`src/rtl/mem_subword_if.sv`:
```
// Bundle of pipeline-side request/response and memory-side bus signals
// for the MEM-stage sub-word load/store unit.
interface mem_subword_if;
  logic        req_valid;
  logic        req_ready;
  logic        req_we;
  logic [1:0]  req_size;
  logic        req_sext;
  logic [31:0] req_addr;
  logic [31:0] req_wdata;
  logic        stall;
  logic        resp_valid;
  logic [31:0] resp_rdata;
  logic [1:0]  resp_err;
  logic        mem_req;
  logic        mem_we;
  logic [31:0] mem_addr;
  logic [3:0]  mem_be;
  logic [31:0] mem_wdata;
  logic        mem_ack;
  logic [31:0] mem_rdata;

  // The unit itself: accepts pipeline requests, drives the memory bus.
  modport slave (
    input  req_valid, req_we, req_size, req_sext, req_addr, req_wdata,
    input  mem_ack, mem_rdata,
    output req_ready, stall, resp_valid, resp_rdata, resp_err,
    output mem_req, mem_we, mem_addr, mem_be, mem_wdata
  );

  // The environment: pipeline MEM stage plus data memory.
  modport master (
    output req_valid, req_we, req_size, req_sext, req_addr, req_wdata,
    output mem_ack, mem_rdata,
    input  req_ready, stall, resp_valid, resp_rdata, resp_err,
    input  mem_req, mem_we, mem_addr, mem_be, mem_wdata
  );
endinterface

```
`src/rtl/mem_subword_unit.sv`:
```
// MEM-stage load/store unit: byte-lane store narrowing, sub-word load
// extraction, memory handshake with timeout and error reporting.
//
// state | meaning
// IDLE  | ready for a new access; checks and latches the request
// WAIT  | mem_req held with stable address/lanes until ack or timeout
// RESP  | one-cycle resp_valid pulse with registered data and error code
module mem_subword_unit #(
  parameter int TIMEOUT = 255
) (
  input logic          clk,
  input logic          reset,
  mem_subword_if.slave bus
);

  typedef enum logic [1:0] {IDLE, WAIT, RESP} state_t;

  localparam logic [7:0] TO_LAST = 8'(TIMEOUT - 1);

  state_t      state, state_nxt;
  logic        accept, mem_done, mem_abort;
  logic [1:0]  chk_err;
  logic [3:0]  st_be;
  logic [31:0] st_wdata;

  logic [1:0]  lane;
  logic [1:0]  lsize;
  logic        lsext;
  logic        lwe;
  logic [7:0]  cnt;
  logic [7:0]  ld_byte;
  logic [15:0] ld_half;
  logic [31:0] ld_data;

  logic        mem_req_q, mem_we_q;
  logic [31:0] mem_addr_q, mem_wdata_q, resp_rdata_q;
  logic [3:0]  mem_be_q;
  logic [1:0]  resp_err_q;

  // Illegal size outranks misalignment.
  always_comb begin
    chk_err = 2'b00;
    if (bus.req_size == 2'b11)
      chk_err = 2'b10;
    else if ((bus.req_size == 2'b01 && bus.req_addr[0]) ||
             (bus.req_size == 2'b10 && bus.req_addr[1:0] != 2'b00))
      chk_err = 2'b01;
  end

  always_comb begin
    st_be    = 4'b1111;
    st_wdata = bus.req_wdata;
    case (bus.req_size)
      2'b00: begin
        st_be    = 4'b0001 << bus.req_addr[1:0];
        st_wdata = {4{bus.req_wdata[7:0]}};
      end
      2'b01: begin
        st_be    = bus.req_addr[1] ? 4'b1100 : 4'b0011;
        st_wdata = {2{bus.req_wdata[15:0]}};
      end
      default: ;
    endcase
  end

  always_comb begin
    ld_byte = bus.mem_rdata[7:0];
    case (lane)
      2'd1:    ld_byte = bus.mem_rdata[15:8];
      2'd2:    ld_byte = bus.mem_rdata[23:16];
      2'd3:    ld_byte = bus.mem_rdata[31:24];
      default: ;
    endcase
    ld_half = lane[1] ? bus.mem_rdata[31:16] : bus.mem_rdata[15:0];
    case (lsize)
      2'b00:   ld_data = {{24{lsext & ld_byte[7]}}, ld_byte};
      2'b01:   ld_data = {{16{lsext & ld_half[15]}}, ld_half};
      default: ld_data = bus.mem_rdata;
    endcase
  end

  always_ff @(posedge clk) begin
    if (reset) state <= IDLE;
    else       state <= state_nxt;
  end

  // An ack in the same cycle the counter expires wins over the timeout.
  always_comb begin
    state_nxt = state;
    accept    = 1'b0;
    mem_done  = 1'b0;
    mem_abort = 1'b0;
    case (state)
      IDLE: begin
        if (bus.req_valid) begin
          accept    = 1'b1;
          state_nxt = (chk_err != 2'b00) ? RESP : WAIT;
        end
      end
      WAIT: begin
        if (bus.mem_ack) begin
          mem_done  = 1'b1;
          state_nxt = RESP;
        end else if (cnt == TO_LAST) begin
          mem_abort = 1'b1;
          state_nxt = RESP;
        end
      end
      RESP:    state_nxt = IDLE;
      default: state_nxt = IDLE;
    endcase
  end

  always_ff @(posedge clk) begin
    if (reset) begin
      lane         <= 2'b00;
      lsize        <= 2'b00;
      lsext        <= 1'b0;
      lwe          <= 1'b0;
      cnt          <= 8'd0;
      mem_req_q    <= 1'b0;
      mem_we_q     <= 1'b0;
      mem_addr_q   <= 32'd0;
      mem_be_q     <= 4'd0;
      mem_wdata_q  <= 32'd0;
      resp_rdata_q <= 32'd0;
      resp_err_q   <= 2'b00;
    end else begin
      if (accept) begin
        lane         <= bus.req_addr[1:0];
        lsize        <= bus.req_size;
        lsext        <= bus.req_sext;
        lwe          <= bus.req_we;
        cnt          <= 8'd0;
        resp_rdata_q <= 32'd0;
        resp_err_q   <= chk_err;
        if (chk_err == 2'b00) begin
          mem_req_q   <= 1'b1;
          mem_we_q    <= bus.req_we;
          mem_addr_q  <= {bus.req_addr[31:2], 2'b00};
          mem_be_q    <= bus.req_we ? st_be : 4'b1111;
          mem_wdata_q <= bus.req_we ? st_wdata : 32'd0;
        end
      end
      if (mem_done) begin
        mem_req_q    <= 1'b0;
        mem_we_q     <= 1'b0;
        resp_rdata_q <= lwe ? 32'd0 : ld_data;
      end else if (mem_abort) begin
        mem_req_q  <= 1'b0;
        mem_we_q   <= 1'b0;
        resp_err_q <= 2'b11;
        cnt        <= cnt + 8'd1;
      end else if (state == WAIT) begin
        cnt <= cnt + 8'd1;
      end
    end
  end

  assign bus.req_ready  = (state == IDLE) && !reset;
  assign bus.stall      = (state != IDLE);
  assign bus.resp_valid = (state == RESP);
  assign bus.resp_rdata = resp_rdata_q;
  assign bus.resp_err   = resp_err_q;
  assign bus.mem_req    = mem_req_q;
  assign bus.mem_we     = mem_we_q;
  assign bus.mem_addr   = mem_addr_q;
  assign bus.mem_be     = mem_be_q;
  assign bus.mem_wdata  = mem_wdata_q;

endmodule

```
`src/flat_wrapper.sv`:
```
// flat-port wrapper written by rule: the top's interface ports become plain ports
module mem_subword_unit_flat 
#(
  parameter int TIMEOUT = 255
)
  (clk, reset, bus_req_valid, bus_req_we, bus_req_size, bus_req_sext, bus_req_addr, bus_req_wdata, bus_mem_ack, bus_mem_rdata, bus_req_ready, bus_stall, bus_resp_valid, bus_resp_rdata, bus_resp_err, bus_mem_req, bus_mem_we, bus_mem_addr, bus_mem_be, bus_mem_wdata);
  mem_subword_if bus_i ();
  input logic clk;
  input logic reset;
  input wire logic [$bits(bus_i.req_valid)-1:0] bus_req_valid;
  input wire logic [$bits(bus_i.req_we)-1:0] bus_req_we;
  input wire logic [$bits(bus_i.req_size)-1:0] bus_req_size;
  input wire logic [$bits(bus_i.req_sext)-1:0] bus_req_sext;
  input wire logic [$bits(bus_i.req_addr)-1:0] bus_req_addr;
  input wire logic [$bits(bus_i.req_wdata)-1:0] bus_req_wdata;
  input wire logic [$bits(bus_i.mem_ack)-1:0] bus_mem_ack;
  input wire logic [$bits(bus_i.mem_rdata)-1:0] bus_mem_rdata;
  output wire logic [$bits(bus_i.req_ready)-1:0] bus_req_ready;
  output wire logic [$bits(bus_i.stall)-1:0] bus_stall;
  output wire logic [$bits(bus_i.resp_valid)-1:0] bus_resp_valid;
  output wire logic [$bits(bus_i.resp_rdata)-1:0] bus_resp_rdata;
  output wire logic [$bits(bus_i.resp_err)-1:0] bus_resp_err;
  output wire logic [$bits(bus_i.mem_req)-1:0] bus_mem_req;
  output wire logic [$bits(bus_i.mem_we)-1:0] bus_mem_we;
  output wire logic [$bits(bus_i.mem_addr)-1:0] bus_mem_addr;
  output wire logic [$bits(bus_i.mem_be)-1:0] bus_mem_be;
  output wire logic [$bits(bus_i.mem_wdata)-1:0] bus_mem_wdata;
  assign bus_i.req_valid = bus_req_valid;
  assign bus_i.req_we = bus_req_we;
  assign bus_i.req_size = bus_req_size;
  assign bus_i.req_sext = bus_req_sext;
  assign bus_i.req_addr = bus_req_addr;
  assign bus_i.req_wdata = bus_req_wdata;
  assign bus_i.mem_ack = bus_mem_ack;
  assign bus_i.mem_rdata = bus_mem_rdata;
  assign bus_req_ready = bus_i.req_ready;
  assign bus_stall = bus_i.stall;
  assign bus_resp_valid = bus_i.resp_valid;
  assign bus_resp_rdata = bus_i.resp_rdata;
  assign bus_resp_err = bus_i.resp_err;
  assign bus_mem_req = bus_i.mem_req;
  assign bus_mem_we = bus_i.mem_we;
  assign bus_mem_addr = bus_i.mem_addr;
  assign bus_mem_be = bus_i.mem_be;
  assign bus_mem_wdata = bus_i.mem_wdata;
  mem_subword_unit #(.TIMEOUT(TIMEOUT)) u_core (.clk(clk), .reset(reset), .bus(bus_i));
endmodule
```
`config.mk`:
```
export PLATFORM = asap7
export DESIGN_NAME = mem_subword_unit_flat
export DESIGN_NICKNAME = d
export VERILOG_FILES = /design/src/rtl/mem_subword_if.sv /design/src/rtl/mem_subword_unit.sv /design/src/flat_wrapper.sv
export SDC_FILE = /design/constraint.sdc
export NUM_CORES = 1
export LEC_CHECK = 0
export CAP_MARGIN = 20
export CELL_PAD_IN_SITES_DETAIL_PLACEMENT = 0
export CELL_PAD_IN_SITES_GLOBAL_PLACEMENT = 1
export CORE_AREA = 1 1 14.6 14.8
export CORNER = BC
export CTS_CLUSTER_DIAMETER = 10
export DETAILED_ROUTE_END_ITERATION = 16
export DIE_AREA = 0 0 15.6 15.8
export DONT_BUFFER_PORTS = 1
export GPL_TIMING_DRIVEN = 0
export PLACE_DENSITY_LB_ADDON = 0.3
export SLEW_MARGIN = 25
export SYNTH_ARGS = -nofsm -noshare
export SYNTH_HDL_FRONTEND = slang
export SYNTH_SLANG_ARGS = --single-unit
```
`constraint.sdc`:
```
# times in ps, capacitances in fF
create_clock -name clk -period 220 [get_ports clk]
set_input_delay 66 -clock clk [delete_from_list [all_inputs] [get_ports clk]]
set_output_delay 66 -clock clk [all_outputs]
set_load 2 [all_outputs]
```
==> impl_metrics.json, run 1 <==
{
  "status": "finished clean",
  "yosys.area_share.simple_pct": 15.5,
  "grt_max_degree": 17,
  "synth_seq_cells": 118,
  "ys_types": 37,
  "antenna_left": 0,
  "clockBufferDepth": 2,
  "tightest_slew_ps": 69.3,
  "end_kind": "output pin",
  "ff2ff_setup_slack_ps": 18,
  "path_depth": 3,
  "htree_levels": 4,
  "finalHoldViolCount": 0,
  "critPathRequiredTime_ps": 154,
  "hold-path-cell-count": 1,
  "rows": 50,
  "syn_inst": 705,
  "clk_pin_slew_ps": 12,
  "drt-total-wl_um": 2060,
  "postLayoutCoreUtil_pct": 52.0,
  "final.min_clock_period_ps": 212,
  "ff_latch_area_sq_um": 34.4,
  "crit_type": "register to output pin",
  "synth_comb_area_leader": "compound AO/OA/AOI/OAI gates",
  "synth_compound_gate_area_share_pct": 31.6,
  "root_buffer": "BUFx4",
  "core_sq_um": 183,
  "peakVddDrop_v": 0.00641,
  "vias": 6272,
  "routabilityCongestion": 0.573,
  "nNetsFinal": 829,
  "yosys_warnings": 1,
  "rsz0062_at_grt": "no",
  "min-delay-start": "bus_req_wdata[6]",
  "synth_xor_area_share_pct": 0.742,
  "grt_overflow": 0,
  "async_flop_share_pct": 0,
  "cp_max_fo": 7,
  "timing.rr.end": "u_core.bus.resp_rdata[28]",
  "cellPowerDensity_nw_per_um2": 23700,
  "die_h_um": 15.8,
  "power_uw": 2260,
  "hold_path_end": "u_core.bus.mem_wdata[6]",
  "viasPerCell": 7.50,
  "cts.sinks": 118,
  "die_x_um": 15.6,
  "arrival_ps": 146,
  "insertion_delay_ps": 62,
  "hold_path_class": "input pin to register",
  "first_pass_iters": 4,
  "finalSetupViolCount": 0,
  "min_period_over_period_pct": 96.4,
  "start_util_pct": 47.2,
  "post-dp-hpwl_um": 1650,
  "syn_area_sq_um": 86.4,
  "drv_slew": 0,
  "io_pins": 211,
  "synth-seq-area-share_pct": 39.8,
  "placed_cell_area_sq_um": 89.4,
  "slowest_stage": "DFFHQNx1",
  "io_buffer_count": 0,
  "cts_hold_buf": 0,
  "crit_family": "flip-flops",
  "slowest_delay_ps": 39,
  "p_leak_uw": 0.0602,
  "fmax_mhz": 4720,
  "crit_buf_inv": 2,
  "drt_iter0_drc": 126,
  "drc_errors": 0,
  "multi_input_area_sq_um": 41.4,
  "synth.avg_cell_area_sq_um": 0.123,
  "numCtsBuffers": 17,
  "drv_cap": 0,
  "synth_ff_type": "DFFHQNx1",
  "fill_cells": 995,
  "fin_area_sq_um": 95.2,
  "grt_pass1_wl_um": 3120,
  "reg2reg_depth": 6,
  "startpoint_type": "register",
  "area_growth_pct": 10.1,
  "wl_per_cell_um": 2.46,
  "final_layout_size_suffix_gt1_share_pct": 32.7,
  "grt_pass1_vias": 6046,
  "r2r_start": "u_core.lane[1]",
  "dieArea_sq_um": 246,
  "yosys.area_share.adder_pct": 0,
  "finClkSkew_ps": 3.82,
  "grt_usage_pct": 10.2,
  "path_cells": "BUFx6f, INVx2, AND2x2",
  "slew_headroom_pct": 78.3,
  "cts_tree": "done",
  "diodes": 0
}
## kinds of logic after synthesis
family / Yosys count
AND/OR/NAND/NOR: 145
other: 1
flip-flops: 118
buffers and inverters: 196
XOR/XNOR: 4
AO/OA/AOI/OAI: 241
## layout by cell type, fill, tap and decap left out, drive strengths merged, types with 16 or more instances in the layout
| master | netlist | final |
|---|---|---|
| AND2 | 22 | 22 |
| AO21 | 54 | 54 |
| AO32 | 48 | 48 |
| AOI21 | 16 | 16 |
| BUF | 54 | 80 |
| DFFHQN | 118 | 118 |
| INV | 142 | 146 |
| NAND2 | 63 | 63 |
| OA21 | 33 | 33 |
| OA211 | 53 | 53 |
| OR2 | 17 | 17 |
## cells in the mapped netlist (all sizes together) (8+ instances only)
| cell type | instances | area [sq um] |
|---|---|---|
| NAND2 | 63 | 5.57 |
| OAI21 | 15 | 1.75 |
| OA211 | 53 | 6.18 |
| OA21 | 33 | 3.37 |
| DFFHQN | 118 | 34.4 |
| AO21 | 54 | 4.75 |
| OAI22 | 8 | 1.17 |
| AOI22 | 8 | 1.17 |
| OR3 | 9 | 0.787 |
| AOI21 | 16 | 1.87 |
| NOR2 | 13 | 1.20 |
| AO32 | 48 | 5.89 |
| OR2 | 17 | 1.57 |
| AND3 | 10 | 0.875 |
| AND2 | 22 | 1.92 |
| BUF | 54 | 4.43 |
| INV | 142 | 6.23 |
## worst max-delay path by stage
stage                          startpoint                       end
after global placement    bus_req_size[1]  u_core.bus.mem_wdata[13]
after floorplan           bus_req_size[1]   u_core.bus.mem_wdata[0]
after detailed placement  bus_req_size[1]  u_core.bus.mem_wdata[12]
after CTS                 u_core.state[1]            bus_resp_valid
final                     u_core.state[1]            bus_resp_valid
after global routing      u_core.state[1]            bus_resp_valid
## flip-flops by register name (all words and copies together), names as in the netlist, 2 cells and up
register and cells:
u_core.bus.mem_addr 30, u_core.bus.mem_be 4, u_core.bus.mem_wdata 32, u_core.bus.resp_err 2, u_core.bus.resp_rdata 32, u_core.cnt 8
u_core.lane 2, u_core.lsize 2, u_core.state 2
## worst reg2reg max path, delay by kind of cell, from the launching register on
kind,cells,stage delay [ps]
flops,1,48
compound gates,3,64
buf+inv,2,50
simple gates,1,32
## final cells by class
cell class	count	area share (%)
buffer	54	4.69
clock buffer	26	5.68
clock inverter	4	0.306
inverter	142	6.54
multi-input combinational	390	43.5
sequential	118	36.2
tap	100	3.06
tie	2	0.0919
## where the power goes
part           switching [uW]  internal [uW]
logic                     191            142
clock network             343            693
registers                23.1            866
total                     557           1700
## routing by layer
layer  share of wire (%)  GRT usage (%)  up-vias  routed length [um]
M1                     -              -     2421                   -
M2                    33           19.0     3239                 682
M3                    44           19.0      489                 909
M4                    16           7.95      121                 339
M5                   6.1           4.35        2                 125
M6                 0.049              0        0                   1
M7                     0              0        -                   0
## through the flow
step | worst slack [ps] | hold slack, ps | std cells | TNS [ps]
2_1_floorplan | 9.05 | 34.4 | 706 | 0
3_5_place_dp | -2.01 | 35.7 | 806 | -39.2
4_1_cts | 5.86 | 1.00 | 836 | 0
3_3_place_gp | -1.45 | 35.4 | 806 | -17.7
5_1_grt | 0.545 | 1.32 | 836 | 0
6_report | 8.00 | 4.24 | 836 | 0
## what timing repair did
action | in CTS | in global routing
gates resized for setup | 1 | 1
setup buffers | 0 | 0
endpoints found under the hold margin | 0 | 0
endpoints found under the setup margin | 1 | 2
Note: power is estimated with default switching activity, not from simulation.
==> inputs of run 2 (changes only) <==
--- a/config.mk
+++ b/config.mk
@@ -8,11 +8,11 @@
 export CAP_MARGIN = 20
 export CELL_PAD_IN_SITES_DETAIL_PLACEMENT = 0
 export CELL_PAD_IN_SITES_GLOBAL_PLACEMENT = 1
-export CORE_AREA = 1 1 14.6 14.8
+export CORE_AREA = 1 1 10.6 20.3
 export CORNER = BC
 export CTS_CLUSTER_DIAMETER = 10
 export DETAILED_ROUTE_END_ITERATION = 16
-export DIE_AREA = 0 0 15.6 15.8
+export DIE_AREA = 0 0 11.6 21.3
 export DONT_BUFFER_PORTS = 1
 export GPL_TIMING_DRIVEN = 0
 export PLACE_DENSITY_LB_ADDON = 0.3
==> run 2 against run 1 <==
  * Cell count increased by 5.3%
  * Worst hold slack improved by 0.074 ps
  * Setup slack got worse by 3.0 ps
  * Global-route usage decreased by 0.23 points
  * Largest power group unchanged
  * Sequential share of layout area decreased by 0.81 points
  * Largest cell class unchanged
  * Sequential power about the same
  * Clock power increased by 12%
==> impl_metrics.json, run 2 (synthesis gave the netlist of run 1 again) <==
{
  "peakVddDrop_v": 0.00784,
  "viasPerCell": 7.00,
  "gr-usage-m3_pct": 17.6,
  "start_util_pct": 47.2,
  "grt_overflow": 0,
  "root_buffer": "BUFx4",
  "arrival_ps": 149,
  "drc_errors": 0,
  "core_sq_um": 183,
  "nNetsFinal": 829,
  "cts_tree": "done",
  "drv_slew": 0,
  "cp-startpoint": "u_core.state[1]",
  "clockBufferDepth": 2,
  "layout_common_cells": "INVx1, DFFHQNx1, NAND2x1",
  "p_leak_uw": 0.0610,
  "startpoint_type": "register",
  "dieArea_sq_um": 247,
  "finalSetupViolCount": 0,
  "grt_usage_pct": 9.93,
  "rows": 71,
  "antenna_left": 0,
  "cellPowerDensity_nw_per_um2": 24400,
  "io_buffer_count": 0,
  "p_sw_uw": 607,
  "area_growth_pct": 12.6,
  "combPwrFrac_pct": 13.9,
  "grt-busiest-layer": "M2",
  "final.min_clock_period_ps": 215,
  "r2r_start": "u_core.lane[1]",
  "first_pass_iters": 4,
  "cts.sinks": 118,
  "finClkSkew_ps": 6.56,
  "seqPwrFrac_pct": 37.3,
  "fmax_mhz": 4650,
  "power.internal_uw": 1770,
  "drt_iter0_drc": 180,
  "ff2ff_setup_slack_ps": 22,
  "m2_usage_pct": 21.0,
  "min_period_over_period_pct": 97.7,
  "grt_pass1_wl_um": 3080,
  "cp-endpoint": "bus_resp_valid",
  "gr-usage-m4_pct": 4.57,
  "status": "finished clean",
  "htree_levels": 4,
  "crit_type": "register to output pin",
  "grt_max_degree": 17,
  "clock_power_share_pct": 48.7,
  "end_kind": "output pin",
  "drt-total-wl_um": 2060,
  "placed_cell_area_sq_um": 90.6,
  "slew_headroom_pct": 79.1,
  "swShare_pct": 25.5,
  "routabilityCongestion": 0.539,
  "finalHoldViolCount": 0,
  "power_uw": 2380,
  "cp_max_fo": 7,
  "fin_area_sq_um": 97.4,
  "timing.rr.end": "u_core.bus.resp_rdata[21]",
  "insertion_delay_ps": 64,
  "die_h_um": 21.3,
  "layout_commonest_cell": "INVx1",
  "tightest_slew_ps": 66.7,
  "clk_pin_slew_ps": 12,
  "final_layout_size_suffix_gt1_share_pct": 32.9,
  "hold_path_class": "input pin to register",
  "numCtsBuffers": 17,
  "reg2reg_depth": 6,
  "die_x_um": 11.6,
  "rsz0062_at_grt": "no",
  "critPathRequiredTime_ps": 154,
  "io_pins": 211,
  "wl_per_cell_um": 2.34,
  "post-dp-hpwl_um": 1630,
  "drv_cap": 0,
  "vias": 6159,
  "diodes": 0,
  "grt_pass1_vias": 5716,
  "cts_setup_buffers": 0
}
[run 2: metrics by stage]
step / utilization [%] / hold WS, ps / setup slack, ps / cells / setup TNS [ps]
global placement: 49.5 / 35.5 / -2.44 / 848 / -34.5
finish: 53.1 / 4.31 / 4.96 / 880 / 0
floorplan: - / 34.4 / 9.05 / 706 / 0
global route: 53.1 / 0.336 / 0.236 / 880 / 0
detailed placement: 49.5 / 35.8 / -2.53 / 848 / -41.5
CTS: 53.1 / 0.780 / 1.31 / 880 / 0
[run 2: area by class of cell]
| type | count | area (sq um) |
|---|---|---|
| buffer | 54 | 4.46 |
| clock buffer | 24 | 5.66 |
| clock inverter | 8 | 0.991 |
| fill | 986 | 85.9 |
| inverter | 142 | 6.23 |
| multi-input combinational | 390 | 41.4 |
| sequential | 118 | 34.4 |
| tap | 142 | 4.14 |
| tie | 2 | 0.0875 |
[run 2: power by group through the flow]
stage	registers, uW	logic, uW	clock network (uW)
floorplan	911	298	0
global placement	913	330	0
detailed placement	913	331	0
CTS	889	333	1170
global route	890	348	1190
finish	888	331	1160
[run 2: routing by layer]
layer | up-vias | routed length (um)
M1 | 2423 | -
M2 | 3179 | 721
M6 | 0 | 0
M7 | - | 0
M4 | 146 | 249
M3 | 409 | 892
M5 | 2 | 198
[run 2: worst min-delay path by stage]
stage                                         from  cells after the start                       end
after floorplan           u_core.bus.mem_wdata[24]                      1  u_core.bus.mem_wdata[24]
after global placement    u_core.bus.mem_wdata[29]                      1  u_core.bus.mem_wdata[29]
after detailed placement  u_core.bus.mem_wdata[29]                      1  u_core.bus.mem_wdata[29]
after CTS                         bus_req_wdata[7]                      1   u_core.bus.mem_wdata[7]
after global routing              bus_req_wdata[5]                      1   u_core.bus.mem_wdata[5]
final                             bus_req_wdata[5]                      1   u_core.bus.mem_wdata[5]
[run 2: timing repair]
item                                    4_1_cts  5_1_grt
hold buffers                                  0        0
pin swaps                                     0        0
endpoints found under the setup margin        1        2
resized for setup                             1        1
[run 2: worst max-delay path: stages (launching register included)]
cell and delay, ps:
DFFHQNx1 39, BUFx6f 17, INVx2 9, AND2x2 18
==> inputs of run 3 (changes only) <==
--- a/config.mk
+++ b/config.mk
@@ -8,13 +8,14 @@
 export CAP_MARGIN = 20
 export CELL_PAD_IN_SITES_DETAIL_PLACEMENT = 0
 export CELL_PAD_IN_SITES_GLOBAL_PLACEMENT = 1
-export CORE_AREA = 1 1 10.6 20.3
+export CORE_AREA = 1 1 18.5 11.7
 export CORNER = BC
 export CTS_CLUSTER_DIAMETER = 10
 export DETAILED_ROUTE_END_ITERATION = 16
-export DIE_AREA = 0 0 11.6 21.3
+export DIE_AREA = 0 0 19.5 12.7
 export DONT_BUFFER_PORTS = 1
 export GPL_TIMING_DRIVEN = 0
+export MAX_ROUTING_LAYER = M5
 export PLACE_DENSITY_LB_ADDON = 0.3
 export SLEW_MARGIN = 25
 export SYNTH_ARGS = -nofsm -noshare
==> run 3 against run 2 <==
  * First-iteration DRC count shrank 27%
  * Sequential power is essentially flat
  * Critical endpoint unchanged
  * Utilization shrank 1.3 points
  * Critical path depth is the same
  * Total power shrank 0.24%
  * Setup slack gained 2.0 ps
  * Worst hold slack gained 0.28 ps
==> impl_metrics.json, run 3 (synthesis gave the netlist of run 1 again) <==
{
  "tightest_slew_ps": 72.4,
  "wl_m2_um": 879,
  "layout_commonest_cell": "INVx1",
  "end_kind": "output pin",
  "grt_max_degree": 17,
  "wl_per_cell_um": 2.66,
  "fill_cells": 946,
  "critPathRequiredTime_ps": 154,
  "finalHoldViolCount": 0,
  "clock_power_share_pct": 48.4,
  "slowest_stage": "DFFHQNx1",
  "layout_common_cells": "INVx1, DFFHQNx1, NAND2x1",
  "drc_errors": 0,
  "clockBufferDepth": 2,
  "grt_overflow": 0,
  "antenna_left": 0,
  "final_layout_size_suffix_gt1_share_pct": 32.9,
  "seqPwrFrac_pct": 37.5,
  "die_x_um": 19.5,
  "cts.sinks": 118,
  "dieArea_sq_um": 248,
  "drv_slew": 0,
  "die_h_um": 12.7,
  "rows": 39,
  "power.internal_uw": 1760,
  "start_util_pct": 47.1,
  "p_leak_uw": 0.0609,
  "p_sw_uw": 617,
  "hold_path_class": "input pin to register",
  "grt_pass1_vias": 5800,
  "swShare_pct": 26.0,
  "placed_cell_area_sq_um": 88.7,
  "htree_levels": 4,
  "min-delay-start": "bus_req_wdata[7]",
  "setup_tns_ps": 0,
  "rsz0062_at_grt": "no",
  "drv_cap": 0,
  "fmax_mhz": 4690,
  "min_period_over_period_pct": 96.8,
  "slowest_delay_ps": 39,
  "cp-startpoint": "u_core.state[1]",
  "core_sq_um": 184,
  "peakVddDrop_v": 0.00673,
  "viasPerCell": 7.89,
  "crit_type": "register to output pin",
  "clk_pin_slew_ps": 13,
  "dr_wl_m3_um": 793,
  "status": "finished clean",
  "combPwrFrac_pct": 14.2,
  "ff_latch_area_sq_um": 34.4,
  "cts_hold_buf": 0,
  "arrival_ps": 147,
  "area_growth_pct": 10.2,
  "root_buffer": "BUFx4",
  "cts_tree": "done",
  "finClkSkew_ps": 3.35,
  "insertion_delay_ps": 61,
  "numCtsBuffers": 17,
  "multi_input_area_sq_um": 41.4,
  "first_pass_iters": 4,
  "cellPowerDensity_nw_per_um2": 24900,
  "post-dp-hpwl_um": 1720,
  "vias": 6441,
  "io_pins": 211,
  "final.min_clock_period_ps": 213,
  "wl_m4_um": 318,
  "nNetsFinal": 829,
  "startpoint_type": "register",
  "drt_iter0_drc": 132,
  "postLayoutCoreUtil_pct": 51.8,
  "cp_max_fo": 7,
  "hold_ws_ps": 4.60,
  "slew_headroom_pct": 77.4,
  "path_cells": "BUFx6f, INVx2, AND2x2",
  "diodes": 0,
  "io_buffer_count": 0,
  "drt-total-wl_um": 2170,
  "routabilityCongestion": 0.638,
  "grt_usage_pct": 13.6,
  "finalSetupViolCount": 0,
  "r2r_start": "u_core.lane[1]",
  "fin_area_sq_um": 95.2,
  "grt_pass1_wl_um": 3230
}
[run 3: what timing repair did]
action / 4_1_cts / 5_1_grt
resized for setup: 1 / 1
setup buffers: 0 / 0
setup endpoints to repair: 1 / 2
[run 3: metrics by stage]
step	power, uW	instances	worst slack, ps
after floorplan	1210	706	9.05
after global placement	1240	784	-4.51
after detailed placement	1250	784	-5.07
after CTS	2380	816	2.99
after global routing	2430	816	0.323
final	2370	816	6.99
[run 3: worst paths after layout]
path | slack, ps | to | depth (start not counted)
setup reg to reg | 18 | u_core.bus.resp_rdata[28] | 6
setup / recovery | 7 | bus_resp_valid | 3
hold reg to reg | 36 | u_core.bus.mem_wdata[31] | 1
hold / removal | 5 | u_core.bus.mem_wdata[7] | 1
[run 3: critical path: cells and delay by family (launching register included)]
| kind | cells | cell delay, ps |
|---|---|---|
| buf+inv | 2 | 26 |
| simple gates | 1 | 19 |
| flops | 1 | 39 |
[run 3: layout make-up]
class / count / share of cell area (%)
Multi-Input combinational cell: 390 / 43.5
Sequential cell: 118 / 36.1
Tie cell: 2 / 0.0919
Inverter: 142 / 6.54
Buffer: 54 / 4.69
Clock buffer: 24 / 5.86
Tap cell: 78 / 2.39
Clock inverter: 8 / 0.842
[run 3: power by group through the flow]
stage | Sequential (uW) | Combinational (uW) | Clock [uW]
2_1_floorplan | 911 | 298 | 0
3_3_place_gp | 913 | 331 | 0
3_5_place_dp | 913 | 334 | 0
4_1_cts | 889 | 336 | 1160
5_1_grt | 890 | 352 | 1180
6_report | 889 | 336 | 1150
[run 3: per-layer routing]
layer | share of wire (%) | track usage, %
M2 | 40 | 25.5
M3 | 36 | 15.5
M5 | 8.4 | 5.65
M4 | 15 | 5.70
M7 | 0 | -
M6 | 0 | -
